--- src/rtl/sequential_divide.sv ---
// sequential_divide: iterative restoring divider, one quotient bit per clock.
// Unsigned N-bit dividend / M-bit divisor -> N-bit quotient, M-bit remainder,
// with a start/busy/done handshake. Results are held until the next operation.
// Optional build macro: DIVIDE_ZERO_CHECK_EN. When it is defined, a zero
// divisor finishes in one cycle with err=1. When it is undefined, a zero divisor
// runs the full N cycles and err stays 0.
module sequential_divide #(
  parameter int unsigned N = 8,
  parameter int unsigned M = 4
) (
  input  logic         clk,
  input  logic         rst,
  input  logic         start,
  input  logic [N-1:0] dividend,
  input  logic [M-1:0] divisor,
  output logic         busy,
  output logic         done,
  output logic [N-1:0] quotient,
  output logic [M-1:0] remainder,
  output logic         err
);

  localparam int unsigned CW = (N > 1) ? $clog2(N) : 1;

  typedef enum logic [1:0] {
    S_IDLE = 2'd0,
    S_RUN  = 2'd1,
    S_DONE = 2'd2
  } state_e;

  state_e         state_q, state_d;
  logic [N-1:0]   q_q, q_d;
  logic [M-1:0]   d_q, d_d;
  // The partial remainder's top bit is always 0 after an iteration, because
  // R < D. Only the low M bits are kept, and they feed the next trial value.
  logic [M-1:0]   r_q, r_d;
  logic [CW-1:0]  count_q, count_d;
  logic           busy_q, busy_d;
  logic           done_q, done_d;
  logic [N-1:0]   quotient_q, quotient_d;
  logic [M-1:0]   remainder_q, remainder_d;
  logic           err_q, err_d;

  logic [M:0]     t;
  logic           ge;
  logic [N-1:0]   q_iter;
  logic [M-1:0]   r_iter;

  // State and datapath registers
  always_ff @(posedge clk or posedge rst) begin
    if (rst) begin
      state_q     <= S_IDLE;
      q_q         <= '0;
      d_q         <= '0;
      r_q         <= '0;
      count_q     <= '0;
      busy_q      <= 1'b0;
      done_q      <= 1'b0;
      quotient_q  <= '0;
      remainder_q <= '0;
      err_q       <= 1'b0;
    end else begin
      state_q     <= state_d;
      q_q         <= q_d;
      d_q         <= d_d;
      r_q         <= r_d;
      count_q     <= count_d;
      busy_q      <= busy_d;
      done_q      <= done_d;
      quotient_q  <= quotient_d;
      remainder_q <= remainder_d;
      err_q       <= err_d;
    end
  end

  // Next-state, one restoring iteration, and output register updates
  always_comb begin
    state_d     = state_q;
    q_d         = q_q;
    d_d         = d_q;
    r_d         = r_q;
    count_d     = count_q;
    busy_d      = 1'b0;
    done_d      = 1'b0;
    quotient_d  = quotient_q;
    remainder_d = remainder_q;
    err_d       = err_q;

    t      = {r_q, q_q[N-1]};
    ge     = (t >= {1'b0, d_q});
    q_iter = {q_q[N-2:0], ge};
    r_iter = ge ? M'(t - {1'b0, d_q}) : t[M-1:0];

    case (state_q)
      S_IDLE: begin
        if (start) begin
          q_d     = dividend;
          d_d     = divisor;
          r_d     = '0;
          count_d = CW'(N - 1);
`ifdef DIVIDE_ZERO_CHECK_EN
          if (divisor == '0) begin
            state_d     = S_DONE;
            done_d      = 1'b1;
            quotient_d  = '1;
            remainder_d = dividend[M-1:0];
            err_d       = 1'b1;
          end else begin
            state_d = S_RUN;
            busy_d  = 1'b1;
          end
`else
          state_d = S_RUN;
          busy_d  = 1'b1;
`endif
        end
      end
      S_RUN: begin
        q_d     = q_iter;
        r_d     = r_iter;
        count_d = count_q - CW'(1);
        if (count_q == '0) begin
          state_d     = S_DONE;
          done_d      = 1'b1;
          quotient_d  = q_iter;
          remainder_d = r_iter;
          err_d       = 1'b0;
        end else begin
          busy_d = 1'b1;
        end
      end
      S_DONE: begin
        state_d = S_IDLE;
      end
      default: begin
        state_d = S_IDLE;
      end
    endcase
  end

  assign busy      = busy_q;
  assign done      = done_q;
  assign quotient  = quotient_q;
  assign remainder = remainder_q;
  assign err       = err_q;

endmodule

--- config.mk ---
export PLATFORM = asap7
export DESIGN_NAME = sequential_divide
export DESIGN_NICKNAME = d
export VERILOG_FILES = /design/src/rtl/sequential_divide.sv
export SDC_FILE = /design/constraint.sdc
export NUM_CORES = 1
export LEC_CHECK = 0
export BUFFER_PORTS_ARGS = -buffer_cell BUFx3_ASAP7_75t_R
export CAP_MARGIN = 10
export CORE_ASPECT_RATIO = 0.7
export CORE_MARGIN = 1
export CORE_UTILIZATION = 30
export CORNER = TC
export CTS_CLUSTER_SIZE = 20
export DETAILED_ROUTE_END_ITERATION = 12
export SYNTH_ARGS = -nofsm -noshare
export SYNTH_HDL_FRONTEND = slang
export SYNTH_SLANG_ARGS = --single-unit
export TNS_END_PERCENT = 20
--- constraint.sdc ---
# times in ps, capacitances in fF
create_clock -name clk -period 360 [get_ports clk]
set_clock_uncertainty 15 [all_clocks]
set_input_delay 18 -clock clk [delete_from_list [all_inputs] [get_ports clk]]
set_output_delay 18 -clock clk [all_outputs]
set_load 5 [all_outputs]
==> impl_metrics.yaml <==
sta:
  fmax_mhz: 3390
  post-route-period-util_pct: 81.9
  finalSetupViolations: 0
  final_hold_viol_count: 0
  period_needed_ps: 295
  holdWs_ps: 2.25
  worstMarginPinSlew_ps: 139
  rsz0062_at_grt: "no"
  slew_headroom_pct: 56.6
  finalMaxSlewViolations: 0
  finalSetupTns_ps: 0
die:
  start_util_pct: 31.3
  core_um2: 84.1
  ioPinCount: 30
  die_height_um: 9.83
  dieArea_um2: 130
  std_cell_rows: 28
  die_w_um: 13.2
power_and_ir_drop:
  cellPowerDensity_nw_per_um2: 21700
  swShare_pct: 40.7
  combPwrFrac_pct: 54.7
  leakagePower_uw: 0.0223
  internal-power_uw: 438
  p_clk_share_pct: 11.1
  p_sw_uw: 301
  seqPwrFrac_pct: 34.2
  vdd_ir_drop_max_mv: 6.69
final_layout:
  drive_above_1_share_pct: 38.8
  fin_nets: 283
  syn_to_final_growth_pct: 29.8
  n_fill_cell: 418
  diodes: 0
detailed_routing:
  drt-wirelength-per-cell_um: 1.52
  dr_total_vias: 1853
  drtIter0Drc: 30
  route.detailed.drc: 0
  totalWireLength_um: 492
  dr.pass1.iters: 3
  viasPerCell: 5.72
  ant_nets: 0
clock_tree:
  clock_latency_ps: 55
  cts_tree: "built"
  ctsHtreeMaxLevel: 2
  clkSinkCount: 35
  post_cts_resized: 0
  clk_path_buf_depth: 2
  tritoncts.num_buffers: 5
  cts_root_buf: "BUFx4"
  clkTransAtPathRegs_ps: 22
place:
  finalWeightedCongestion: 0.498
  dpl.hpwl_um: 377
  portBuffers: 28
worst_setup_path:
  r2r_cells: 6
  arrival_ps: 320
  cp_max_fo: 18
  regToRegStartpoint: "count_q[0]$_DFFE_PP0P_"
  ff2ff_setup_slack_ps: 65
  end_kind: "flop"
  start_kind: "flop"
  critPathLaunch: "count_q[0]$_DFFE_PP0P_"
  critPathKind: "reg2reg"
  required_ps: 385
  regToRegEndpoint: "quotient[7]$_DFFE_PP0P_"
grt:
  grt_overflow_total: 0
  grt_pass1_wl_um: 835
  grt_usage_pct: 5.03
  grt_max_degree: 22
  grt_pass1_vias: 1799
synth:
  syn_inst: 177
  yosysWarnings: 1
  yosysTopAreaCellShare_pct: 50.5
  ys_seq_area_share_pct: 50.5
  syn_avg_cell_area_um2: 0.149
  netlist_area_um2: 26.3
  ys_async_sr_fraction_pct: 100
  synth.area.top_cells: "DFFASRHQNx1, NAND2x1, OA21x2, AO21x1, AOI21x1"
  synth.largest_area_cell: "DFFASRHQNx1"
  synth.distinct_cells: 32
  synth_ff_type: "DFFASRHQNx1"
  ys_seq_elements: 35
min_path:
  whs_path_depth: 4
  hp-class: "in2reg"
  hp-start: "divisor[2]"
  worst_hold_path.endpoint: "d_q[2]$_DFFE_PP0P_"
run:
  cap_violations: 0
run_status:
  status: "finished, final reports clean"
==> kinds of logic after synthesis <==
family                     count (synthesis)  share of synthesized area, %
AOI/OAI and AO/OA                         57                          23.8
and+or+nand+nor                           41                          13.9
buffers and inverters                     37                          8.21
DFF                                       35                          50.5
xor gates and xnor gates                   4                          2.50
other                                      2                         0.333
adders and majority gates                  1                         0.776
==> power groups by stage <==
stage	registers, uW	clock network (uW)	logic (uW)
after floorplan	248	0	342
after global placement	256	0	398
after detailed placement	257	0	399
after CTS	253	82.8	407
after global routing	257	86.4	426
final	253	81.9	405
==> how the worst max path moves through the flow <==
stage / depth (start not counted) / end / slack [ps]
2_1_floorplan: 6 / r_q[0]$_DFFE_PP0P_ / 92
3_3_place_gp: 6 / quotient[4]$_DFFE_PP0P_ / 73
3_5_place_dp: 6 / quotient[7]$_DFFE_PP0P_ / 68
4_1_cts: 6 / quotient[7]$_DFFE_PP0P_ / 64
5_1_grt: 6 / quotient[7]$_DFFE_PP0P_ / 53
6_report: 6 / quotient[7]$_DFFE_PP0P_ / 65
==> cell usage in the layout (no fill, tap or decap) <==
master,n
XNOR2x1,1
XNOR2x2,1
INVx3,1
INVx2,6
AO221x1,1
OAI21x1,2
AOI21x1,9
BUFx3,33
XOR2x2,2
BUFx4,5
TIEHIx1,35
NAND2x1,19
AO21x1,15
INVx1,23
FAx1,1
AND3x1,6
INVx5,1
OAI22x1,2
NOR2x1,7
AO32x1,2
BUFx10,1
OA211x2,6
OR2x2,2
NAND2x2,1
OA21x2,16
AND4x1,1
BUFx2,24
TIELOx1,1
OR3x1,2
AND2x2,3
DFFASRHQNx1,35
AO22x2,1
AOI22x1,2
OA31x2,1
==> area by class of cell <==
type                       instances  area (um2)  area share (%)
clock buffer                       6       0.714            2.09
clock inverter                     2       0.175           0.513
inverter                          29        1.36            3.97
multi-input combinational        103        10.8            31.6
sequential                        35        13.3            38.9
tap                               56        1.63            4.78
tie                               36        1.57            4.61
timing repair buffer              57        4.64            13.6
==> critical path: stages (launching register included) <==
cell         delay (ps)
DFFASRHQNx1          82
AND3x1               35
NAND2x1              29
INVx2                40
BUFx3                38
NAND2x1              13
OA21x2               23
==> flip-flops by register name, summed over array words and instances, names as in the netlist <==
signal     flops
remainder      4
count_q        3
quotient       8
r_q            4
state_q        2
done           1
q_q            8
d_q            4
busy           1
==> synth_stat cells (2+ instances only) <==
library cell  instances
AND3x1                6
OAI21x1               2
DFFASRHQNx1          35
BUFx3                 2
XOR2x2                2
OA211x2               6
AOI22x1               2
INVx2                 6
BUFx6f                2
OA21x2               16
OR2x2                 2
INVx1                23
OR3x1                 2
AO21x1               15
NAND2x1              19
BUFx2                 3
NOR2x1                7
AND2x2                3
OAI22x1               2
AOI21x1               9
AO32x1                2
==> per-stage QoR <==
step,worst slack [ps],total power [uW],utilization (%),cells,cell area (um2)
2_1_floorplan,92.5,590,-,211,27.8
3_3_place_gp,72.8,654,37.4,292,31.5
3_5_place_dp,67.7,656,37.4,292,31.5
4_1_cts,64.4,743,40.4,322,34.0
5_1_grt,53.4,769,40.6,324,34.1
6_report,65.0,739,40.6,324,34.1
==> repair_timing <==
item	4_1_cts	5_1_grt
setup buffers	0	0
hold buffers	22	2
endpoints found under the setup margin	0	0
endpoints found under the hold margin	27	2
==> per-layer routing <==
layer  GRT usage (%)  wire [um]  up-vias
M1                 -          -      717
M6                 0          0        0
M5              1.71         16        0
M4              2.18         44       20
M2              12.9        227     1023
M3              8.20        204       93
M7                 0          0        -
Note: power is estimated with default switching activity, not from simulation.
